==> src/rtl/apb_pkg.sv <==
`default_nettype none
// ----------------------------------------------------------------------------
// Module   : apb_pkg
// Brief    : Shared state encoding, response codes and clog2 helper for APB slaves
// Revision : 1.0
// ----------------------------------------------------------------------------
package apb_pkg;

   localparam logic [1:0] IDLE  = 2'd0;
   localparam logic [1:0] WAIT  = 2'd1;
   localparam logic [1:0] READY = 2'd2;

   localparam logic RESP_OKAY  = 1'b0;
   localparam logic RESP_ERROR = 1'b1;

   // Loop stops at 2**30 so the shifted probe never goes negative.
   function automatic int clog2(input int value);
      int r;
      r = 0;
      for (int i = 0; i < 31; i++) begin
         if ((1 << i) < value) r = i + 1;
      end
      return r;
   endfunction

endpackage
`default_nettype wire

==> src/rtl/apb_mem_slave_if.sv <==
`default_nettype none
// ----------------------------------------------------------------------------
// Module   : apb_mem_slave_if
// Brief    : APB bus bundle between a master and the memory slave
// Revision : 1.0
// ----------------------------------------------------------------------------
interface apb_mem_slave_if #(
   parameter int DATA_WIDTH = 32,
   parameter int ADDR_WIDTH = 8
);
   logic                    i_PSEL;
   logic                    i_PENABLE;
   logic                    i_PWRITE;
   logic [ADDR_WIDTH-1:0]   i_PADDR;
   logic [DATA_WIDTH-1:0]   i_PWDATA;
   logic [DATA_WIDTH/8-1:0] i_PSTRB;
   logic [DATA_WIDTH-1:0]   o_PRDATA;
   logic                    o_PREADY;
   logic                    o_PSLVERR;

   modport master (
      output i_PSEL, i_PENABLE, i_PWRITE, i_PADDR, i_PWDATA, i_PSTRB,
      input  o_PRDATA, o_PREADY, o_PSLVERR
   );

   modport slave (
      input  i_PSEL, i_PENABLE, i_PWRITE, i_PADDR, i_PWDATA, i_PSTRB,
      output o_PRDATA, o_PREADY, o_PSLVERR
   );
endinterface
`default_nettype wire

==> src/rtl/apb_wait_ctrl.sv <==
`default_nettype none
// ----------------------------------------------------------------------------
// Module   : apb_wait_ctrl
// Brief    : APB transfer FSM with programmable wait-state counter
// Revision : 1.0
// ----------------------------------------------------------------------------
module apb_wait_ctrl
   import apb_pkg::*;
#(
   parameter int WAIT_STATES = 0
) (
   input  wire logic       clk,
   input  wire logic       rst,
   input  wire logic       i_psel,
   input  wire logic       i_penable,
   output logic [1:0]      o_state,
   output logic [1:0]      o_next_state,
   output logic            o_capture
);
   localparam int c_cnt_w = (clog2(WAIT_STATES + 1) > 1) ? clog2(WAIT_STATES + 1) : 1;
   localparam logic [c_cnt_w-1:0] c_cnt_load = c_cnt_w'(WAIT_STATES);
   localparam logic [c_cnt_w-1:0] c_cnt_one  = c_cnt_w'(1);

   logic [1:0]         r_state;
   logic [1:0]         w_next;
   logic [c_cnt_w-1:0] r_cnt;
   logic [c_cnt_w-1:0] w_cnt_next;
   logic               w_capture;

   always_comb begin
      w_next     = r_state;
      w_cnt_next = r_cnt;
      w_capture  = 1'b0;
      case (r_state)
         IDLE: begin
            if (i_psel && !i_penable) begin
               w_capture = 1'b1;
               if (WAIT_STATES == 0) begin
                  w_next = READY;
               end else begin
                  w_next     = WAIT;
                  w_cnt_next = c_cnt_load;
               end
            end
         end
         WAIT: begin
            // Counter holds at 1 on the way to READY so it never wraps.
            if (!i_psel)                 w_next = IDLE;
            else if (r_cnt <= c_cnt_one) w_next = READY;
            else                         w_cnt_next = r_cnt - c_cnt_one;
         end
         default: w_next = IDLE;
      endcase
   end

   always_ff @(posedge clk) begin
      if (rst) begin
         r_state <= IDLE;
         r_cnt   <= '0;
      end else begin
         r_state <= w_next;
         r_cnt   <= w_cnt_next;
      end
   end

   assign o_state      = r_state;
   assign o_next_state = w_next;
   assign o_capture    = w_capture;

endmodule
`default_nettype wire

==> src/rtl/apb_mem_slave.sv <==
`default_nettype none
// ----------------------------------------------------------------------------
// Module   : apb_mem_slave
// Brief    : APB memory slave; define APB_MEM_PSTRB_EN for byte-strobe writes
// Revision : 1.0
// ----------------------------------------------------------------------------
module apb_mem_slave
   import apb_pkg::*;
#(
   parameter int DATA_WIDTH  = 32,
   parameter int ADDR_WIDTH  = 8,
   parameter int DEPTH       = 64,
   parameter int WAIT_STATES = 0
) (
   input  wire logic        i_PCLK,
   input  wire logic        i_PRESET,
   apb_mem_slave_if.slave   bus
);
   localparam int c_off_w  = clog2(DATA_WIDTH / 8);
   localparam int c_idx_w  = ADDR_WIDTH - c_off_w;
   localparam int c_mem_aw = (clog2(DEPTH) > 1) ? clog2(DEPTH) : 1;

   logic [1:0]              w_state;
   logic [1:0]              w_next_state;
   logic                    w_capture;
   logic [c_idx_w-1:0]      r_idx;
   logic [c_idx_w-1:0]      w_idx;
   logic                    r_write;
   logic                    w_write;
   logic [DATA_WIDTH-1:0]   r_wdata;
   logic [DATA_WIDTH-1:0]   r_mem [DEPTH];
   logic [c_mem_aw-1:0]     w_mem_idx;
   logic                    w_in_range;
   logic                    w_enter_ready;
   logic                    w_commit;
   logic                    r_pready;
   logic                    r_pslverr;
   logic [DATA_WIDTH-1:0]   r_prdata;
   logic                    w_unused;
`ifdef APB_MEM_PSTRB_EN
   logic [DATA_WIDTH/8-1:0] r_strb;
`endif

   apb_wait_ctrl #(.WAIT_STATES(WAIT_STATES)) u_ctrl (
      .clk          (i_PCLK),
      .rst          (i_PRESET),
      .i_psel       (bus.i_PSEL),
      .i_penable    (bus.i_PENABLE),
      .o_state      (w_state),
      .o_next_state (w_next_state),
      .o_capture    (w_capture)
   );

   // Zero-wait reads enter READY straight from setup, so decode the live bus then.
   assign w_idx         = w_capture ? bus.i_PADDR[ADDR_WIDTH-1:c_off_w] : r_idx;
   assign w_write       = w_capture ? bus.i_PWRITE : r_write;
   assign w_in_range    = (32'(w_idx) < DEPTH);
   assign w_mem_idx     = c_mem_aw'(w_idx);
   assign w_enter_ready = (w_next_state == READY);
   assign w_commit      = (w_state == READY) && bus.i_PSEL && r_write && w_in_range;
   assign w_unused      = ^{bus.i_PADDR, bus.i_PSTRB};

   always_ff @(posedge i_PCLK) begin
      if (i_PRESET) begin
         r_idx     <= '0;
         r_write   <= 1'b0;
         r_wdata   <= '0;
         r_pready  <= 1'b0;
         r_pslverr <= RESP_OKAY;
         r_prdata  <= '0;
`ifdef APB_MEM_PSTRB_EN
         r_strb    <= '0;
`endif
      end else begin
         if (w_capture) begin
            r_idx   <= bus.i_PADDR[ADDR_WIDTH-1:c_off_w];
            r_write <= bus.i_PWRITE;
            r_wdata <= bus.i_PWDATA;
`ifdef APB_MEM_PSTRB_EN
            r_strb  <= bus.i_PSTRB;
`endif
         end
         r_pready  <= w_enter_ready;
         r_pslverr <= (w_enter_ready && !w_in_range) ? RESP_ERROR : RESP_OKAY;
         r_prdata  <= (w_enter_ready && !w_write && w_in_range) ? r_mem[w_mem_idx] : '0;
      end
   end

   always_ff @(posedge i_PCLK) begin
      if (i_PRESET) begin
         for (int i = 0; i < DEPTH; i++) r_mem[i] <= '0;
      end else if (w_commit) begin
`ifdef APB_MEM_PSTRB_EN
         for (int b = 0; b < DATA_WIDTH / 8; b++) begin
            if (r_strb[b]) r_mem[w_mem_idx][b*8 +: 8] <= r_wdata[b*8 +: 8];
         end
`else
         r_mem[w_mem_idx] <= r_wdata;
`endif
      end
   end

   assign bus.o_PREADY  = r_pready;
   assign bus.o_PSLVERR = r_pslverr;
   assign bus.o_PRDATA  = r_prdata;

endmodule
`default_nettype wire
==> src/flat_wrapper.sv <==
// flat-port wrapper written by rule: the top's interface ports become plain ports
module apb_mem_slave_flat import apb_pkg::*;
#(
   parameter int DATA_WIDTH  = 32,
   parameter int ADDR_WIDTH  = 8,
   parameter int DEPTH       = 64,
   parameter int WAIT_STATES = 0
)
  (i_PCLK, i_PRESET, bus_i_PSEL, bus_i_PENABLE, bus_i_PWRITE, bus_i_PADDR, bus_i_PWDATA, bus_i_PSTRB, bus_o_PRDATA, bus_o_PREADY, bus_o_PSLVERR);
  apb_mem_slave_if #(.DATA_WIDTH(DATA_WIDTH), .ADDR_WIDTH(ADDR_WIDTH)) bus_i ();
  input  wire logic i_PCLK;
  input  wire logic i_PRESET;
  input wire logic [$bits(bus_i.i_PSEL)-1:0] bus_i_PSEL;
  input wire logic [$bits(bus_i.i_PENABLE)-1:0] bus_i_PENABLE;
  input wire logic [$bits(bus_i.i_PWRITE)-1:0] bus_i_PWRITE;
  input wire logic [$bits(bus_i.i_PADDR)-1:0] bus_i_PADDR;
  input wire logic [$bits(bus_i.i_PWDATA)-1:0] bus_i_PWDATA;
  input wire logic [$bits(bus_i.i_PSTRB)-1:0] bus_i_PSTRB;
  output wire logic [$bits(bus_i.o_PRDATA)-1:0] bus_o_PRDATA;
  output wire logic [$bits(bus_i.o_PREADY)-1:0] bus_o_PREADY;
  output wire logic [$bits(bus_i.o_PSLVERR)-1:0] bus_o_PSLVERR;
  assign bus_i.i_PSEL = bus_i_PSEL;
  assign bus_i.i_PENABLE = bus_i_PENABLE;
  assign bus_i.i_PWRITE = bus_i_PWRITE;
  assign bus_i.i_PADDR = bus_i_PADDR;
  assign bus_i.i_PWDATA = bus_i_PWDATA;
  assign bus_i.i_PSTRB = bus_i_PSTRB;
  assign bus_o_PRDATA = bus_i.o_PRDATA;
  assign bus_o_PREADY = bus_i.o_PREADY;
  assign bus_o_PSLVERR = bus_i.o_PSLVERR;
  apb_mem_slave #(.DATA_WIDTH(DATA_WIDTH), .ADDR_WIDTH(ADDR_WIDTH), .DEPTH(DEPTH), .WAIT_STATES(WAIT_STATES)) u_core (.i_PCLK(i_PCLK), .i_PRESET(i_PRESET), .bus(bus_i));
endmodule
==> config.mk <==
export PLATFORM = asap7
export DESIGN_NAME = apb_mem_slave_flat
export DESIGN_NICKNAME = d
export VERILOG_FILES = /design/src/rtl/apb_pkg.sv /design/src/rtl/apb_mem_slave_if.sv /design/src/rtl/apb_wait_ctrl.sv /design/src/rtl/apb_mem_slave.sv /design/src/flat_wrapper.sv
export SDC_FILE = /design/constraint.sdc
export NUM_CORES = 2
export LEC_CHECK = 0
export BUFFER_PORTS_ARGS = -buffer_cell BUFx2_ASAP7_75t_R
export CORE_MARGIN = 1.5
export CORE_UTILIZATION = 58
export CORNER = TC
export DETAILED_ROUTE_END_ITERATION = 8
export PLACE_DENSITY_LB_ADDON = 0.3
export SYNTH_ARGS = -nofsm -noshare
export SYNTH_HDL_FRONTEND = slang
export SYNTH_HIERARCHICAL = 1
export SYNTH_MINIMUM_KEEP_SIZE = 0
export SYNTH_SLANG_ARGS = --single-unit
==> constraint.sdc <==
# times in ps, capacitances in fF
create_clock -name i_PCLK -period 460 [get_ports i_PCLK]
set_input_delay 92 -clock i_PCLK [delete_from_list [all_inputs] [get_ports i_PCLK]]
set_output_delay 92 -clock i_PCLK [all_outputs]
set_load 2 [all_outputs]
* Word-level counts from Yosys, hierarchy flattened
Memory sizes are Yosys's and may differ from the RTL's. A register that Yosys moved wholly into a read port is not among the register bits. Cells that the tools add are included.
Storage, ports and cells: output and inout bits 34, memories 1, bits in writable memories 2048, input bits 49, word-level logic and storage cells 34, flip-flop bits (word level) 42
Memories:
- u_core.r_mem | depth 64, bits a word 32, rd ports 1, clocked after memory_dff 1, wr ports 64, line apb_mem_slave.sv:31 | logic [DATA_WIDTH-1:0] r_mem [DEPTH];
Operators by class: eq/ne operators 3, reduce and logical (&&, ||, !) cells 9, multiplexer cells 15, bitwise operators 1
Operator list (number):
- 2-to-1 mux 32 bit | 1
- OR reduction 32 bit | 1
- 2-to-1 mux 6 bit | 2
- 2-to-1 mux 1 bit | 9
- == test 2 bit, second input constant | 2
- logical AND 1 bit | 4
- 2-to-1 mux 2 bit | 2
- one-hot mux 2 bit (2 select lines) | 1
- == test 2 x 1 -> 1 bit, second input constant | 1
- zero test 1 bit | 2
- zero test 2 bit | 1
- OR reduction 2 bit | 1
- inverter 1 bit | 1

* Longest topological paths before layout
depth in word-level cells 9, mapped depth 12, gate-level depth less buffers 9

* Modules after synthesis
Netlist, hierarchy kept.
By module, submodules not included:
- apb_mem_slave | seq. area each 618.192 um^2, area an instance 1383.263 um^2, cells an instance 9419, times used 1
- apb_wait_ctrl | seq. area each 0.292 um^2, area an instance 0.919 um^2, cells an instance 10, times used 1

* Worst setup path before layout
No wires, ideal clock.
kind input to register, start in bus_i_PENABLE, end reg u_core.r_prdata[26] (netlist: u_core/bus.o_PRDATA[26]), read port of u_core.r_mem, path slack 39.9 ps, setup time 19.9 ps, data arrival time 400.2 ps, buffers on the path 3, data required time 440.1 ps, cell stages on the path 11, cells stage by stage INVx2 -> AND3x1 -> BUFx6f -> AND4x1 -> NOR2x2 -> BUFx3 -> BUFx2 -> OAI22x1 -> OA31x2 -> OR4x1 -> OA31x2
Between the ends: cells in the longest elaborated chain, start to end 9, elaborated cells between the ends (all ways) 13, those cells by class 1 x eq/ne; 6 x mux; 1 x bitwise; 5 x reduce/logical
Ends and longest elaborated chain:
- start: declaration | line flat_wrapper.sv:14 | input wire logic [$bits(bus_i.i_PENABLE)-1:0] bus_i_PENABLE;
- zero test 1 bit (*) | line apb_wait_ctrl.sv:36 | if (i_psel && !i_penable) begin
- logical AND 1 bit (*) | line apb_wait_ctrl.sv:36
- 2-to-1 mux 1 bit (*) | line apb_wait_ctrl.sv:36
- 2-to-1 mux 1 bit (*) | line apb_wait_ctrl.sv:34 | case (r_state)
- via u_core.w_capture | line apb_mem_slave.sv:25 | logic w_capture;
- 2-to-1 mux 1 bit
- zero test 1 bit | line apb_mem_slave.sv:85 | r_prdata <= (w_enter_ready && !w_write && w_in_range) ? r_mem[w_mem_idx] : '0;
- logical AND 1 bit | line apb_mem_slave.sv:85
- inverter 1 bit (no source line)
- OR reduction 2 bit (no source line)
- end: declaration | line apb_mem_slave.sv:38 | logic [DATA_WIDTH-1:0] r_prdata;
The timed path passes the listed nets; every way through them passes the cells marked *. A chain may end at the register's enable or synchronous reset.

* Worst setup path in the final report
start reg u_core.u_ctrl.r_state[1] (netlist: u_core/u_ctrl/o_state[1]), end reg u_core.r_prdata[27] (netlist: u_core/bus.o_PRDATA[27]), read port of u_core.r_mem
Between the ends: cells in the longest elaborated chain, start to end 7, elaborated cells between the ends (all ways) 12, those cells by class 2 x eq/ne; 5 x mux; 1 x bitwise; 4 x reduce/logical
Ends and longest elaborated chain:
- start: declaration | line apb_wait_ctrl.sv:24 | logic [1:0] r_state;
- start signal: assignment | line apb_wait_ctrl.sv:61 | r_state <= w_next;
- zero test 2 bit (*) | line apb_wait_ctrl.sv:34
- 2-to-1 mux 1 bit (*) | line apb_wait_ctrl.sv:34
- via u_core.w_capture | line apb_mem_slave.sv:25
- 2-to-1 mux 1 bit
- zero test 1 bit | line apb_mem_slave.sv:85
- logical AND 1 bit | line apb_mem_slave.sv:85
- inverter 1 bit (no source line)
- OR reduction 2 bit (no source line)
Marks and branches as above.

==> metrics.md <==
| Metric | Value |
|---|---|
| Status | `finished with violations` |
| Failing checks | `max-slew violations` |
| Post-synth top area cell | `DFFHQNx1` |
| Synth area leaders | `DFFHQNx1, OAI21x1, OR3x1` |
| Drt total wl | `around 39000 um` |
| Multi-input logic area | `~650 um^2` |
| Arrival @ worst endpoint | `around 550 ps` |
| Drt wl/cell | `about 4.0 um` |
| Critical-path maximum fanout | `18` |
| Clock buffer depth | `3` |
| Worst-skew pair later-pin latency | `approximately 110 ps` |
| Worst-path cell chain | `AND3x2 -> BUFx6f -> NAND2x1 -> OA33x2 -> BUFx3 -> BUFx6f -> BUFx4f -> OAI22x1 -> OR4x1 -> AO22x1 -> OA31x2` |
| Gr usage total | `roughly 17%` |
| # IOs | `83` |
| Fmax | `roughly 2.2 GHz` |
| Sequential Power Share | `approximately half` |
| Post-synth ARST share | `0%` |
| Reg2reg setup slack | `0.2 ps` |
| CP Launch Type | `flop` |
| First-pass GRT wire length | `55500 um` |
| Antenna Nets Post-Route | `0` |
| Min-delay src | `bus_i_PSEL` |
| Post-synthesis cell count | `9429` |
| Clock power frac | `a little over two fifths` |
| FF-to-FF End | `u_core/bus.o_PRDATA[27]` |
| Largest net degree at the start of global routing | `243` |
| Wire length on M4 | `between 6000 and 7000 um` |
| CTS Sinks | `around 2100` |
| Register area | `between 600 and 700 um^2` |
| Post-Synthesis Cell Area | `0.00138 mm^2` |
| Max Cap Viol | `0` |
| Kind of critical path | `reg2reg` |
| Die height | `51.9 um` |
| CTS HTree Levels | `3` |
| Combinational group share of total power | `approximately 5.8%` |
| Synthesized area per cell | `0.147 um^2` |
| Reg2Reg Depth | `11` |
| Core ar. | `about 0.0024 mm^2` |
| Row count | `180` |
| Crit end category | `flop` |
| Leak pwr | `roughly 1500 nW` |
| Total CTS buffers | `approximately 110` |
| Switching share of total power | `between 20% and 30%` |
| Most frequent cell on the critical path | `BUFx6f` |
| Drt first pass iters | `5` |
| RSZ-0062 raised after global routing | `yes` |
| Clk Tree Root Cell | `BUFx16f` |
| Final Slew Violations | `between 100 and 150` |
| Slew HR | `-43.5%` |
| Non-Filler Instances | `9782` |
| Worst-path clk slew | `~19 ps` |
| Top cell type's share of synthesized area | `44.7%` |
| Synth warnings | `34` |
| DP Cell Count | `roughly 9500` |
| CTS tree | `built` |
| Most frequent cells after synthesis | `DFFHQNx1, OR3x1, OAI21x1` |
| Initial Util | `58.3%` |
| Full die area | `between 0.002 and 0.003 mm^2` |
| Peak supply drop | `8260 uV` |
| Layout filler cell count | `approximately 11000` |
| PortBufs | `75` |
| CP Buf/Inv Count | `4` |
| # setup viols final | `0` |
| Pwr Total | `~11 mW` |
| Synth unique cells | `30` |
| Share of the clock period used by the worst path | `between 90% and 100%` |
| Initial DRC count | `slightly below 3000` |
| Critical path's top delay family | `compound AO/OA/AOI/OAI gates` |
| Hold Path End | `u_core/u_ctrl/o_state[1]` |
| # DRC | `0` |
| Synth Register Bits | `~2100` |
| Ant. Diodes | `0` |
| Via count | `100132` |
| Gr ovfl total | `0` |
| Vias per cell | `10.2` |
| Worst Max-Slew Pin Slew | `about 460 ps` |
| P_int | `between 8 and 9 mW` |
| Top FF cell, synth | `DFFHQNx1` |
| Fin. Hold Viols | `0` |
| Fraction of layout cells with a size suffix above 1 | `about 15%` |
| Count leader, synth | `DFFHQNx1` |
| Nets | `between 9000 and 10000` |
| Vias in the first global route | `85436` |
| GPL Wtd Cong | `0.619` |
| Critical Path Max Stage Delay | `approximately 56 ps` |
| Net switching power of the design | `around 2.6 mW` |
| Worst-path cell with the longest stage delay | `DFFHQNx1` |
| Final min period | `460 ps` |
| M2 wire length | `approximately 12000 um` |
| Routed wl M3 | `19200 um` |
| Register area share after synthesis | `between 40% and 50%` |
| Class of the worst hold path | `in2reg` |
| Clk_skew | `15.9 ps` |
| Critical Path RT | `approximately 550 ps` |
| Worst Hold Depth | `3` |
| Chip width | `slightly above 50 um` |
| Area growth syn-to-layout | `5.91%` |
| HPWL Detailed | `about 26000 um` |
| PwrDens | `~7500 mW/mm^2` |
| Critical R2R Launch | `u_core/u_ctrl/o_state[1]` |
## through the flow
step | util [%] | TNS [ps] | hold WS (ps) | area (um^2) | worst slack, ps
3_5_place_dp | 59.0 | -44943 | 62.5 | 1400 | -60.1
2_1_floorplan | - | 0 | 61.3 | 1380 | 39.9
5_1_grt | 61.8 | -29.5 | 11.0 | 1470 | -5.49
3_3_place_gp | 59.0 | -43445 | 62.6 | 1400 | -59.6
6_report | 61.8 | 0 | 20.8 | 1470 | 0.238
4_1_cts | 61.7 | 0 | 2.67 | 1460 | 1.67
## repair_timing
item                                    4_1_cts  5_1_grt
pin swaps                                     0        2
hold endpoints to repair                     33        0
setup buffers                                 0        6
hold buffers                                 33        0
endpoints found under the setup margin        1       57
gates resized for setup                       1       24
## final cells by class
type	instances	share of cell area, %
clock buffers	167	3.93
clock inverters	37	0.302
inverters	304	0.909
multi-input cells	5801	44.6
flip-flops and latches	2121	42.3
well taps	451	0.897
tie cells	3	0.00895
repair buffers	898	7.05
## registers in the layout, indices dropped and copies added, names as in the netlist
register,count
u_core/bus.o_PRDATA,32
u_core/bus.o_PREADY,1
u_core/r_idx,6
u_core/r_mem,2048
u_core/r_wdata,32
u_core/r_write,1
u_core/u_ctrl/o_state,1
## placed cells by master, fill, tap and decap left out, types with 5 or more instances in the layout
cell type  synthesis  layout
INVx3              0      18
AND3x1            52      51
OR4x2              0       7
NOR2x1            25      25
OA211x2           34      34
OA31x2           160     160
BUFx2            869     123
AND2x2            28      28
NAND2x1           41      41
BUFx10             0      26
BUFx24             0     115
AND4x1             8       7
NOR2x2             5       5
OAI22x1          885     885
OR2x2              6       5
OA21x2            26      26
AO22x1            64      60
OAI21x1         2051    2051
BUFx16f            0       9
BUFx6f            45     392
AO221x1          117     117
OA33x2             5       5
INVx5              0       8
DFFHQNx3           0      32
BUFx4f            68      21
OR3x1           2120    2120
OR4x1            172     165
BUFx3            210     374
DFFHQNx1        2121    2089
INVx1            302     302
## metal layers
metal  part of all wire (%)  vias to the layer above  global-route usage (%)
M4                       17                      703                    6.21
M1                        -                    33758                       -
M3                       49                     9410                    34.6
M5                      3.3                       18                    3.54
M2                       31                    56241                    37.7
M6                    0.084                        2                  0.0593
M7                        0                        -                       0
## logic make-up (layout without fill, tap and decap cells)
| kind of cell | Yosys count | count (layout) | share of synthesized area, % |
|---|---|---|---|
| AOI/OAI and AO/OA | 3343 | 3343 | 31.5 |
| and+or+nand+nor | 2458 | 2458 | 15.7 |
| DFF | 2121 | 2121 | 44.7 |
| buffers and inverters | 1505 | 1406 | 8.05 |
| other | 2 | 3 | 0.00632 |
## worst reg2reg max path: cells and delay by family, from the launching register on
family,cells,stage delay [ps]
compound gates,4,149
buf+inv,4,152
flops,1,56
simple gates,3,84
## power by group through the flow
stage	clock (mW)	sequential (mW)	combinational, mW
finish	4.81	5.56	0.637
global route	4.93	5.55	0.644
CTS	4.78	5.57	0.619
detailed placement	0	5.75	0.614
global placement	0	5.75	0.610
floorplan	0	5.67	0.512
## worst max path at each step
stage	end	from	depth (start not counted)	slack (ps)
after floorplan	u_core/bus.o_PRDATA[26]	bus_i_PENABLE	11	40
after global placement	u_core/bus.o_PRDATA[16]	bus_i_PENABLE	13	-60
after detailed placement	u_core/bus.o_PRDATA[16]	bus_i_PENABLE	13	-60
after CTS	u_core/bus.o_PRDATA[22]	u_core/u_ctrl/o_state[1]	11	2
after global routing	u_core/bus.o_PRDATA[8]	u_core/u_ctrl/o_state[1]	11	-5
final	u_core/bus.o_PRDATA[27]	u_core/u_ctrl/o_state[1]	11	0.2
Power figures use the tool's default switching activity.
